--- src/rtl/uart_tx_fifo.sv ---
// UART transmitter (8N1, LSB first) fed by a small FIFO so producers can burst bytes.
// Define UART_TX_PARITY_EN to insert an even parity bit after D7 (11-bit frames).
`timescale 1ns/1ps

module uart_tx_fifo #(
  parameter int Baudrate = 24,
  parameter int DEPTH    = 4
) (
  input  logic                     Clk,
  input  logic                     Reset,
  input  logic [7:0]               Data_in,
  input  logic                     Valid,
  output logic                     Ready,
  output logic                     TX,
  output logic                     Busy,
  output logic [$clog2(DEPTH):0]   Count
);

  localparam int AW = $clog2(DEPTH);
  localparam int CW = AW + 1;
  localparam int BW = (Baudrate > 1) ? $clog2(Baudrate) : 1;
  localparam logic [BW-1:0] BAUD_LAST = BW'(Baudrate - 1);

  typedef enum logic [2:0] {
    IDLE,
    START,
    DATA,
`ifdef UART_TX_PARITY_EN
    PARITY,
`endif
    STOP
  } state_t;

  state_t          state_q, state_d;
  logic [BW-1:0]   baud_q, baud_d;
  logic [2:0]      bit_q, bit_d;
  logic [7:0]      shift_q, shift_d;
  logic            tx_q, tx_d;
  logic [CW-1:0]   wr_ptr_q, rd_ptr_q;
  logic [7:0]      mem_q [DEPTH];
  logic [7:0]      head;
  logic            push, pop, full, baud_last;
`ifdef UART_TX_PARITY_EN
  logic            par_q, par_d;
`endif

  // FIFO occupancy from pointer difference; the extra MSB distinguishes full from empty
  assign Count     = wr_ptr_q - rd_ptr_q;
  assign full      = (Count == CW'(DEPTH));
  assign Ready     = !full;
  assign push      = Valid && Ready;
  assign head      = mem_q[rd_ptr_q[AW-1:0]];
  assign baud_last = (baud_q == BAUD_LAST);
  assign TX        = tx_q;
  assign Busy      = (state_q != IDLE) || (Count != '0);

  always_comb begin
    state_d = state_q;
    baud_d  = baud_q + 1'b1;
    bit_d   = bit_q;
    shift_d = shift_q;
    tx_d    = tx_q;
    pop     = 1'b0;
`ifdef UART_TX_PARITY_EN
    par_d   = par_q;
`endif
    unique case (state_q)
      IDLE: begin
        baud_d = '0;
        tx_d   = 1'b1;
        if (Count != '0) begin
          pop     = 1'b1;
          state_d = START;
          tx_d    = 1'b0;
        end
      end
      START: begin
        tx_d = 1'b0;
        if (baud_last) begin
          state_d = DATA;
          baud_d  = '0;
          bit_d   = '0;
          tx_d    = shift_q[0];
        end
      end
      DATA: begin
        if (baud_last) begin
          baud_d = '0;
          if (bit_q == 3'd7) begin
`ifdef UART_TX_PARITY_EN
            state_d = PARITY;
            tx_d    = par_q;
`else
            state_d = STOP;
            tx_d    = 1'b1;
`endif
          end else begin
            bit_d   = bit_q + 3'd1;
            shift_d = {1'b0, shift_q[7:1]};
            tx_d    = shift_q[1];
          end
        end
      end
`ifdef UART_TX_PARITY_EN
      PARITY: begin
        if (baud_last) begin
          state_d = STOP;
          baud_d  = '0;
          tx_d    = 1'b1;
        end
      end
`endif
      STOP: begin
        tx_d = 1'b1;
        if (baud_last) begin
          baud_d = '0;
          // Back-to-back frames: next start bit follows the stop bit with no idle gap
          if (Count != '0) begin
            pop     = 1'b1;
            state_d = START;
            tx_d    = 1'b0;
          end else begin
            state_d = IDLE;
          end
        end
      end
      default: begin
        state_d = IDLE;
        baud_d  = '0;
        tx_d    = 1'b1;
      end
    endcase
    if (pop) begin
      shift_d = head;
`ifdef UART_TX_PARITY_EN
      par_d   = ^head;
`endif
    end
  end

  always_ff @(posedge Clk) begin
    if (Reset) begin
      state_q  <= IDLE;
      baud_q   <= '0;
      bit_q    <= '0;
      tx_q     <= 1'b1;
      wr_ptr_q <= '0;
      rd_ptr_q <= '0;
    end else begin
      state_q  <= state_d;
      baud_q   <= baud_d;
      bit_q    <= bit_d;
      tx_q     <= tx_d;
      if (push) wr_ptr_q <= wr_ptr_q + CW'(1);
      if (pop)  rd_ptr_q <= rd_ptr_q + CW'(1);
    end
  end

  // Data storage carries no reset; it is only observed after a pop loads it
  always_ff @(posedge Clk) begin
    shift_q <= shift_d;
`ifdef UART_TX_PARITY_EN
    par_q   <= par_d;
`endif
    if (push) mem_q[wr_ptr_q[AW-1:0]] <= Data_in;
  end

endmodule

--- config.mk ---
export PLATFORM = ihp-sg13g2
export DESIGN_NAME = uart_tx_fifo
export DESIGN_NICKNAME = d
export VERILOG_FILES = /design/src/rtl/uart_tx_fifo.sv
export SDC_FILE = /design/constraint.sdc
export NUM_CORES = 1
export LEC_CHECK = 0
export BUFFER_PORTS_ARGS = -buffer_cell sg13g2_buf_2
export CORE_ASPECT_RATIO = 0.75
export CORE_MARGIN = 24
export CORE_UTILIZATION = 39
export DETAILED_ROUTE_END_ITERATION = 12
export PLACE_DENSITY = 0.63
export SLEW_MARGIN = 0
export SYNTH_ARGS = -nofsm -noshare
export SYNTH_HDL_FRONTEND = slang
export SYNTH_SLANG_ARGS = --single-unit
--- constraint.sdc ---
create_clock -name Clk -period 1.25 [get_ports Clk]
set_input_delay 0.125 -clock Clk [delete_from_list [all_inputs] [get_ports Clk]]
set_output_delay 0.125 -clock Clk [all_outputs]
set_load 0.01 [all_outputs]
# Yosys cells after proc, flatten, opt, wreduce, memory -nomap -nowiden
# Memories as Yosys holds them, arrays and structs flattened. A register that Yosys moved wholly into a read port is not among the register bits.
# Index checks and enable logic that the tools add are counted.
# totals
wordCells,69
regBits,26
romBits,0
mem_bits_rw,32
input_bits,11
latchBits,0
out_inout_bits,6
memories,1
# mem_list
name,words,word_bits,read_ports,rd_ports_with_merged_regs,wr,line,rtl
mem_q,4,8,1,1,1,40,logic [7:0] mem_q [DEPTH];
# op_classes
n_lt_le_gt_ge,0
addsub,5
mux,28
n_mul,0
div,0
n_eq_ne,13
n_shift,0
reduce_logical,14
bitwise_logic,1
# op_table
cell,count
two-way mux 8 bit,4
two-way mux 3 bit,8
!= test 2 bit (second input constant),7
one-hot mux 3 bit (4 select lines),1
two-way mux 1 bit,10
adder 3 x 1 -> 3 bit (second input constant),3
== test 3 x 2 -> 1 bit (second input constant),2
== test 3 bit (second input constant),2
one-hot mux 3 bit (2 select lines),1
nonzero test 2 bit,3
nonzero test 3 bit,2
OR reduction 3 bit,2
adder 5 x 1 -> 5 bit (second input constant),1
== test 5 bit (second input constant),1
AND reduction 5 bit,1
two-way mux 2 bit,2
one-hot mux 1 bit (4 select lines),1
AND reduction 4 bit,1
== test 3 x 1 -> 1 bit (second input constant),1
zero test 3 bit,1
AND reduction 3 bit,1
subtractor 3 bit,1
one-hot mux 1 bit (2 select lines),1
logical AND 1 bit,1
3 further kinds,3

# Longest topological paths before layout
# Gate-level depths: netlist of the first run.
# logic_depth
ltp_word,7
ltp_mapped,8
ltp_nobuf,5

# Least setup slack after synthesis of the first run
# No wires, ideal clock.
# synth_path
kind,register to register
startpoint,reg wr_ptr_q[1]
endpoint,mem mem_q[0][0]
path_slack_ns,0.085
path_stages_with_launch,7
t_arrival_ns,1.044
synth_period_minus_slack_ns,1.165
t_required_ns,1.128
setup_time_ns,0.122
path_buffers,1
path_cell_list,dfrbpq_1 xnor2_1 nand3b_1 nand2_1 or3_1 buf_8 mux2_1
# synth_via
elab_chain_len,6
# synth_rtl
item,line,rtl
"start, declared",39,"logic [CW-1:0] wr_ptr_q, rd_ptr_q;"
"start signal, assigned",154,if (push) wr_ptr_q <= wr_ptr_q + CW'(1);
subtractor 3 bit,48,assign Count = wr_ptr_q - rd_ptr_q;
== test 3 bit,49,assign full = (Count == CW'(DEPTH));
zero test 1 bit,50,assign Ready = !full;
named net Ready,13,"output logic Ready,"
logical AND 1 bit,51,assign push = Valid && Ready;
two-way mux 1 bit,165,if (push) mem_q[wr_ptr_q[AW-1:0]] <= Data_in;
two-way mux 1 bit (not written as such),165,
"end, declared",40,
# The timed path passes the listed nets, and every way through them passes these cells.

# Final worst setup path of the first run
# layout_path
startpoint,reg wr_ptr_q[1]
endpoint,out Busy
# layout_via
elab_chain_len,3
# layout_rtl
item,line,rtl
subtractor 3 bit,48,
nonzero test 3 bit,55,assign Busy = (state_q != IDLE) || (Count != '0);
logical OR 1 bit,55,
"end, declared",15,"output logic Busy,"
# Every way passes these cells.

==> flow_summary_export.csv, run 1 <==
group,metric,value,unit
pwr,total_leakage_power,417,nW
sta,drv_slew,0,
sta,final.setup.tns,0,ns
sta,drv_fanout,1,
final_layout,fillers,702,
critical_path,end_kind,"primary output",
floorplanning,die_w,181,µm
critical_path,r2r_slack,0.07,ns
sta,rsz0062_at_grt,"yes",
synth,synth_seq_cells,59,
routing,metal3_length,3610,µm
critical_path,crit_fanout,3,
global_route,grt_pass1_vias,2069,
sta,hold_viol,0,
routing,drt-total-wl,7920,µm
pwr,switching_power,0.00133,W
synth,synth.top_cells.by_count,"dfrbpq_1 (59), mux2_1 (38), a21oi_1 (17), nor2_1 (17), nand2_1 (9)",
synth,synthFlopType,"dfrbpq_1",
final_layout,syn_to_final_growth,25.3,%
place,gp_congestion,0.464,
pwr,power_frac_clock,23.4,%
synth,synthXorXnorAreaFrac,3.95,%
pwr,p_int,0.00518,W
global_route,grt_max_degree,17,
critical_path,path_class,"reg2out",
synth,yosysMostFrequentCell,"dfrbpq_1",
floorplanning,taps,0,
place,placed_area,5740,µm²
routing,drtAntennaViolNets,0,
floorplanning,die_h,148,µm
sta,max_freq,814,MHz
sta,setup_violations,0,
synth,postSynthCellCount,231,
pwr,peakVddDrop,15.5,mV
synth,synth-simple-area-share,11.8,%
pwr,pwr-share-comb,21.9,%
global_route,gr-total-overflow,0,
pwr,p_per_area,1010,nW/µm²
final_layout,layout-drive-gt1-share,15.2,%
job,cap_violations,0,
clock_network,clk_pin_slew_worst_paths,0.03,ns
clock_network,cts_tree,"done",
synth,ys_types,29,
sta,finalCriticalPeriod,1.23,ns
floorplanning,num_rows,25,
sta,max_slew.worst_pin.slew,0.279,ns
routing,drt_iter0_drc,132,
synth,synth_seq_area_share,56.1,%
synth,syn_area,5150,µm²
worst_hold_path,hold_depth,2,
routing,wire_per_inst,22.2,µm
routing,wl_metal2,4230,µm
clock_network,clk_latency,0.33,ns
routing,route.metal4.wl,71,µm
synth,synth_top_cell_area_share,56.1,%
floorplanning,dieArea,26700,µm²
sta,fin_crit_sh,98.3,%
synth,synth_area_leaders,"dfrbpq_1 (56%), mux2_1 (13%), mux4_1 (5.9%)",
critical_path,startpoint_type,"flop",
critical_path,crit_arrival,1.10,ns
clock_network,cts_root_buf,"buf_4",
synth,ys_warn_count,1,
global_route,antenna_found_initial,0,
clock_network,cts_buffers,17,
clock_network,max-clock-path-buffers,2,
synth,synth_comb_area_leader,"multiplexers",
floorplanning,start_util,41.1,%
pwr,p_seq_share,54.7,%
synth,synth_compound_area_share,4.83,%
floorplanning,top_level_ports,17,
critical_path,ff2ff_path_depth,7,
outcome,violations,"fanout limit",
routing,drt-pass1-iter-count,4,
place,dp_hpwl,5630,µm
clock_network,ctsHtreeMaxLevel,4,
clock_network,cts.sinks,59,
outcome,status,"complete, but fails checks",
sta,skew,0.00662,ns
critical_path,cp.required,1.12,ns
global_route,grt_usage,4.25,%
routing,via_count,1902,
routing,drcViolationCount,0,
sta,slew_headroom,88.9,%
pwr,swShare,20.4,%
floorplanning,core,12500,µm²
synth,yosysTopAreaCell,"dfrbpq_1",
synth,syn_avg_cell_area,22.3,µm²
worst_hold_path,hp-class,"in2reg",
final_layout,final_area,6450,µm²
routing,viasPerCell,5.34,
synth,muxShareOfSynthArea,19.3,%
global_route,grt_pass1_wl,12600,µm
place,io_buffers,16,
final_layout,antennaDiodeCount,0,
final_layout,nNetsFinal,364,
## routing by layer
metal | track usage (%) | part of all wire (%)
Metal5 | 0 | 0
Metal4 | 0 | 0.90
Metal3 | 7.01 | 46
Metal2 | 10.4 | 53
## state kept, by name (all words and copies together) (netlist names), named ones only
signal	flops
rd_ptr_q	3
bit_q	3
TX	1
wr_ptr_q	3
baud_q	5
state_q	2
shift_q	8
mem_q	32
## final timing paths
| path | start | end |
|---|---|---|
| worst max-delay path | wr_ptr_q[1] | Busy |
| worst min-delay path | Data_in[2] | mem_q[0][2] |
| worst max register to register | wr_ptr_q[1] | shift_q[7] |
| worst min register to register | baud_q[0] | baud_q[0] |
## kinds of logic after synthesis
group                  after synthesis
AND/OR/NAND/NOR                     65
flip-flops                          59
multiplexers                        46
AO/OA/AOI/OAI                       27
buffers and inverters               19
XOR/XNOR                            14
other                                1
## cells in the final DEF (no fill, tap or decap), types with 4 or more instances in the layout
| cell type | Yosys | final |
|---|---|---|
| a21oi_1 | 17 | 16 |
| buf_1 | 4 | 21 |
| buf_2 | 4 | 22 |
| buf_4 | 2 | 5 |
| buf_8 | 3 | 20 |
| dfrbpq_1 | 59 | 56 |
| dlygate4sd3_1 | 0 | 7 |
| inv_1 | 6 | 11 |
| mux2_1 | 38 | 38 |
| mux4_1 | 8 | 8 |
| nand2_1 | 9 | 9 |
| nand2b_1 | 4 | 4 |
| nand3_1 | 5 | 5 |
| nor2_1 | 17 | 17 |
| nor2b_1 | 7 | 7 |
| o21ai_1 | 8 | 8 |
| or3_1 | 4 | 4 |
| tiehi | 1 | 59 |
| xnor2_1 | 8 | 8 |
| xor2_1 | 6 | 6 |
## power groups by stage
stage	Sequential, W	Clock (W)	Combinational [W]
floorplan	0.00349	0	0.00103
finish	0.00356	0.00152	0.00143
CTS	0.00356	0.00156	0.00134
detailed placement	0.00359	0	0.00132
global route	0.00361	0.00165	0.00158
global placement	0.00358	0	0.00130
## through the flow
stage / setup slack (ns) / hold slack (ns) / std cells / total power (W) / util (%)
global placement: 0.0372 / 0.300 / 313 / 0.00488 / 45.9
CTS: 0.000494 / 0.00269 / 344 / 0.00647 / 50.2
finish: 0.0213 / 0.0199 / 356 / 0.00651 / 51.6
detailed placement: -0.0332 / 0.306 / 313 / 0.00490 / 45.9
global route: -0.0671 / 0.00124 / 356 / 0.00684 / 51.6
floorplan: 0.0845 / 0.181 / 289 / 0.00452 / -
## critical path, stage by stage, from the launching register on
cell,delay [ns]
dfrbpq_1,0.19
xnor2_1,0.15
buf_1,0.12
and3_2,0.17
nand2_1,0.05
buf_2,0.09
## timing repair
action                     4_1_cts  5_1_grt
setup endpoints to repair       16       52
setup buffers                    3       12
gates resized for setup          0       18
hold endpoints to repair        12        2
hold buffers                     6        1
pin swaps                        2        8
## area by class of cell
| type | count | area (µm²) | area share [%] |
|---|---|---|---|
| Multi-Input combinational cell | 152 | 2060 | 31.9 |
| Clock inverter | 5 | 27.2 | 0.422 |
| Inverter | 6 | 32.7 | 0.506 |
| Tie cell | 59 | 428 | 6.63 |
| Timing Repair Buffer | 58 | 619 | 9.59 |
| Clock buffer | 17 | 392 | 6.07 |
| Sequential cell | 59 | 2900 | 44.9 |
Power figures use the tool's default switching activity.
==> run 2: changes to the inputs <==
--- a/config.mk
+++ b/config.mk
@@ -8,9 +8,9 @@
 export BUFFER_PORTS_ARGS = -buffer_cell sg13g2_buf_2
 export CORE_ASPECT_RATIO = 0.75
 export CORE_MARGIN = 24
-export CORE_UTILIZATION = 39
+export CORE_UTILIZATION = 30
 export DETAILED_ROUTE_END_ITERATION = 12
-export PLACE_DENSITY = 0.63
+export PLACE_DENSITY = 0.52
 export SLEW_MARGIN = 0
 export SYNTH_ARGS = -nofsm -noshare
 export SYNTH_HDL_FRONTEND = slang
==> flow_summary_export.csv, run 2 (same netlist as run 1, synthesis figures left out) <==
group,metric,value,unit
floorplanning,taps,0,
global_route,antenna_found_initial,0,
sta,max_freq,847,MHz
floorplanning,start_util,31.1,%
critical_path,slowest_stage,"dfrbpq_2",
global_route,grt_pass1_wl,12400,µm
final_layout,layout-drive-gt1-share,14.2,%
routing,wire_per_inst,22.3,µm
clock_network,clk_pin_slew_worst_paths,0.03,ns
sta,drv_fanout,1,
outcome,violations,"fanout limit",
global_route,grt_max_degree,17,
pwr,peakVddDrop,10.8,mV
routing,drt-pass1-iter-count,4,
clock_network,ctsHtreeMaxLevel,4,
worst_hold_path,hp-class,"in2reg",
floorplanning,num_rows,29,
critical_path,crit_arrival,1.35,ns
routing,viasPerCell,5.24,
floorplanning,top_level_ports,17,
sta,skew,0.00406,ns
sta,finalCriticalPeriod,1.18,ns
sta,setup_violations,0,
clock_network,max-clock-path-buffers,2,
clock_network,cts_root_buf,"buf_8",
job,cap_violations,0,
floorplanning,dieArea,32200,µm²
sta,max_slew.worst_pin.slew,0.278,ns
place,gp_congestion,0.482,
critical_path,path_class,"reg2reg",
sta,slew_headroom,88.9,%
sta,worst_slack,0.0699,ns
clock_network,cts_tree,"done",
routing,via_count,1840,
worst_hold_path,hp-start,"Data_in[6]",
final_layout,fin_cells,351,
critical_path,max_stage_delay,0.18,ns
floorplanning,core,16600,µm²
final_layout,nNetsFinal,359,
final_layout,antennaDiodeCount,0,
place,io_buffers,16,
global_route,use_metal3,6.66,%
sta,drv_slew,0,
routing,drtAntennaViolNets,0,
final_layout,syn_to_final_growth,30.5,%
routing,drcViolationCount,0,
critical_path,startpoint_type,"flop",
critical_path,crit_fanout,7,
critical_path,cp.required,1.42,ns
global_route,busiest_layer,"Metal2",
clock_network,cts_buffers,17,
global_route,grt_pass1_vias,1999,
pwr,p_per_area,1130,nW/µm²
clock_network,cts.sinks,59,
critical_path,cp_cell_sequence,"xnor2_1 > buf_1 > nand3_1 > o21ai_1 > buf_4 > buf_2 > mux2_1",
pwr,total_leakage_power,659,nW
routing,drt-total-wl,7830,µm
final_layout,finish.utilization,40.5,%
global_route,grt_usage,3.58,%
place,dpl_worst_slack,-0.0573,ns
routing,drt_iter0_drc,80,
floorplanning,die_w,199,µm
floorplanning,die_h,161,µm
sta,hold_viol,0,
global_route,gr-total-overflow,0,
sta,fin_crit_sh,94.4,%
sta,rsz0062_at_grt,"yes",
final_layout,layout_common_cells,"tiehi (59), dfrbpq_1 (57), mux2_1 (38), buf_1 (24), buf_2 (19)",
final_layout,largest_reg_flops,32,
final_layout,final_common_cell,"tiehi",
place,place_inst,318,
critical_path,critPathLaunch,"rd_ptr_q[1]",
global_route,metal2_usage,7.75,%
clock_network,clk_latency,0.29,ns
critical_path,end_kind,"flop",
outcome,status,"complete, but fails checks",
critical_path,r2r_start,"rd_ptr_q[1]",
global_route,use_metal4,0,%
place,dp_hpwl,5720,µm
[run 2: changes by cell type in the layout (fill, tap and decap cells not counted), sizes merged]
| cell | before | now |
|---|---|---|
| buf | 68 | 69 |
| dlygate4sd3 | 7 | 1 |
[run 2: layout make-up]
| cell class | count | area [µm²] |
|---|---|---|
| timing repair buffer | 53 | 530 |
| sequential | 59 | 2890 |
| tie | 59 | 428 |
| fill | 1021 | 9860 |
| clock inverter | 5 | 27.2 |
| clock buffer | 17 | 749 |
| inverter | 6 | 32.7 |
| multi-input combinational | 152 | 2060 |
[run 2: layer usage]
layer,up-vias,wire length (µm)
Metal4,0,9
Metal3,2,3950
Metal2,791,3870
Metal1,1047,-
Metal5,-,0
[run 2: metrics by stage]
| stage | total power, W | hold slack, ns | cell area (µm²) | TNS (ns) |
|---|---|---|---|---|
| 3_3_place_gp | 0.00488 | 0.309 | 5790 | -0.0628 |
| 4_1_cts | 0.00758 | 0.0371 | 6620 | 0 |
| 5_1_grt | 0.00795 | 0.0333 | 6720 | -0.354 |
| 2_1_floorplan | 0.00452 | 0.181 | 5570 | 0 |
| 3_5_place_dp | 0.00488 | 0.310 | 5790 | -0.612 |
| 6_report | 0.00760 | 0.0500 | 6720 | 0 |
[run 2: report_power, final]
group          internal (W)  total [W]  switching, W
Combinational      0.000857    0.00141      0.000555
Clock               0.00192    0.00264      0.000717
Sequential          0.00335    0.00355      0.000203
[run 2: final timing paths]
path	to	slack (ns)	depth (start not counted)
max	shift_q[7]	0.07	7
min	mem_q[3][6]	0.05	2
max reg2reg	shift_q[7]	0.07	7
min reg2reg	mem_q[0][0]	0.31	1
[run 2: critical path, delay by kind of cell, from the launching register on]
kind                      cells  cell delay (ns)
AOI/OAI and AO/OA             1             0.09
xor gates and xnor gates      1             0.12
buffers and inverters         3             0.37
DFF                           1             0.18
muxes                         1             0.16
and+or+nand+nor               1             0.13
[run 2: what timing repair did]
item                                    CTS  global route
pin swaps                                 3             5
endpoints found under the hold margin     1             0
setup buffers                             4             6
gates cloned                              0             0
hold buffers                              1             0
gates resized for setup                   2             9
endpoints found under the setup margin   31            40
==> run 3: changes to the inputs <==
--- a/config.mk
+++ b/config.mk
@@ -11,6 +11,7 @@
 export CORE_UTILIZATION = 30
 export DETAILED_ROUTE_END_ITERATION = 12
 export PLACE_DENSITY = 0.52
+export SETUP_SLACK_MARGIN = 0.5
 export SLEW_MARGIN = 0
 export SYNTH_ARGS = -nofsm -noshare
 export SYNTH_HDL_FRONTEND = slang
==> flow_summary_export.csv, run 3 (same netlist as run 1, synthesis figures left out) <==
group,metric,value,unit
sta,drv_fanout,1,
pwr,p_total,0.00793,W
final_layout,fillers,986,
routing,wl_metal2,4600,µm
clock_network,ctsHtreeMaxLevel,4,
outcome,violations,"fanout limit",
sta,finalCriticalPeriod,1.16,ns
routing,drt-pass1-iter-count,5,
place,gp_congestion,0.482,
sta,rsz0062_at_grt,"yes",
critical_path,slowest_stage,"dfrbpq_2",
global_route,grt_pass1_vias,2288,
routing,drcViolationCount,0,
final_layout,layout-drive-gt1-share,23.8,%
critical_path,cp.required,1.43,ns
global_route,antenna_found_initial,0,
sta,hold-worst-slack,0.0469,ns
floorplanning,die_h,161,µm
final_layout,final_common_cell,"tiehi",
pwr,p_int,0.00635,W
critical_path,path_class,"reg2reg",
sta,skew,0.00458,ns
global_route,grt_pass1_wl,14500,µm
critical_path,r2r_slack,0.09,ns
final_layout,nNetsFinal,388,
routing,via_count,2037,
pwr,power_frac_clock,34.8,%
clock_network,cts_buffers,17,
clock_network,clk_latency,0.29,ns
floorplanning,taps,0,
final_layout,layout_common_cells,"tiehi (59), buf_1 (50), dfrbpq_1 (47), mux2_1 (38), buf_2 (28)",
critical_path,r2r_start,"rd_ptr_q[1]",
place,dp_hpwl,5930,µm
critical_path,startpoint_type,"flop",
sta,drv_slew,0,
critical_path,cp_cell_sequence,"xnor2_1 > buf_1 > nand3b_1 > buf_2 > nand3_1 > or2_1 > buf_8 > mux2_1",
final_layout,syn_to_final_growth,39.9,%
pwr,p_seq_share,44.9,%
worst_hold_path,hp-class,"in2reg",
critical_path,crit_fanout,5,
floorplanning,core,16600,µm²
routing,drt-total-wl,8900,µm
critical_path,critPathLaunch,"rd_ptr_q[1]",
pwr,pwr-share-comb,20.3,%
worst_hold_path,hold_depth,2,
sta,hold_viol,0,
critical_path,end_kind,"flop",
worst_hold_path,hp-start,"Data_in[1]",
global_route,grt_max_degree,17,
critical_path,r2r_end,"mem_q[1][0]",
pwr,total_leakage_power,637,nW
clock_network,cts_root_buf,"buf_8",
routing,route.metal4.wl,176,µm
global_route,grt_usage,4.14,%
routing,metal3_length,4130,µm
clock_network,max-clock-path-buffers,2,
sta,max_slew.worst_pin.slew,0.285,ns
routing,drt_iter0_drc,146,
job,cap_violations,0,
place,io_buffers,16,
floorplanning,start_util,31.1,%
place,dpl_worst_slack,0.000336,ns
pwr,swShare,20.0,%
pwr,peakVddDrop,12.5,mV
routing,wire_per_inst,22.8,µm
floorplanning,die_w,199,µm
routing,drtAntennaViolNets,0,
pwr,p_per_area,1100,nW/µm²
outcome,status,"complete, but fails checks",
final_layout,largest_reg_flops,32,
global_route,gr-total-overflow,0,
sta,slew_headroom,88.6,%
sta,setup_violations,0,
critical_path,crit_arrival,1.34,ns
pwr,switching_power,0.00158,W
critical_path,max_stage_delay,0.19,ns
sta,max_freq,861,MHz
sta,worst_slack,0.0879,ns
floorplanning,num_rows,29,
routing,viasPerCell,5.22,
floorplanning,dieArea,32200,µm²
sta,fin_crit_sh,93.0,%
clock_network,cts.sinks,59,
clock_network,cts_tree,"done",
worst_hold_path,holdPathEnd,"mem_q[0][1]",
critical_path,ff2ff_path_depth,8,
final_layout,antennaDiodeCount,0,
floorplanning,top_level_ports,17,
clock_network,clk_pin_slew_worst_paths,0.03,ns
==> run 3: changes by cell type in the layout (fill, tap and decap cells not counted), moves of 6 or more <==
cell / change
dfrbpq_1: -10
buf_2: +9
buf_8: +7
buf_1: +26
dfrbpq_2: +10
nor2_1: -6
nor2_2: +6
==> run 3: timing repair <==
action | 4_1_cts | 5_1_grt
endpoints found under the hold margin | 1 | 0
endpoints found under the setup margin | 64 | 64
cloned | 0 | 0
gates resized for setup | 30 | 21
setup buffers | 31 | 10
pin swaps | 19 | 15
hold buffers | 1 | 0
==> run 3: worst max-delay path: cells and delay by family, from the launching register on <==
kind	cells	cell delay [ns]
XOR/XNOR	1	0.10
buffers and inverters	3	0.31
flip-flops	1	0.19
multiplexers	1	0.15
AND/OR/NAND/NOR	3	0.30
==> run 3: area by class of cell <==
cell class / count / area (µm²) / share of cell area, %
sequential: 59 / 2910 / 40.4
inverter: 6 / 36.3 / 0.504
tie: 59 / 428 / 5.94
clock buffer: 27 / 822 / 11.4
multi-input combinational: 152 / 2130 / 29.5
clock inverter: 5 / 27.2 / 0.378
timing repair buffer: 82 / 849 / 11.8
==> run 3: worst max path at each step <==
| stage | endpoint | slack (ns) | depth (start not counted) |
|---|---|---|---|
| floorplan | mem_q[1][0] | 0.13 | 6 |
| global placement | shift_q[6] | 0.007 | 8 |
| detailed placement | mem_q[0][4] | 0.0003 | 6 |
| CTS | shift_q[2] | 0.09 | 6 |
| global route | flop | -0.05 | 8 |
| finish | mem_q[1][0] | 0.09 | 8 |
==> run 3: power groups by stage <==
stage	Sequential, W	Clock, W	Combinational [W]
after CTS	0.00357	0.00281	0.00159
after detailed placement	0.00360	0	0.00136
final	0.00356	0.00276	0.00161
after floorplan	0.00350	0	0.00106
after global routing	0.00362	0.00290	0.00181
after global placement	0.00360	0	0.00135
==> run 3: metrics by stage <==
stage / setup TNS (ns) / cell area, µm² / util, % / cells
2_1_floorplan: 0 / 5620 / - / 289
3_3_place_gp: 0 / 5820 / 35.1 / 316
3_5_place_dp: 0 / 5820 / 35.1 / 316
4_1_cts: 0 / 7030 / 42.4 / 380
5_1_grt: -0.557 / 7200 / 43.5 / 390
6_report: 0 / 7200 / 43.5 / 390
==> run 3: metal layers <==
metal   global-route usage (%)  vias to the layer above  share of wire (%)
Metal2                    9.60                      900                 52
Metal1                       -                     1115                  -
Metal5                       0                        -                  0
Metal4                   0.124                        0                2.0
Metal3                    7.10                       22                 46
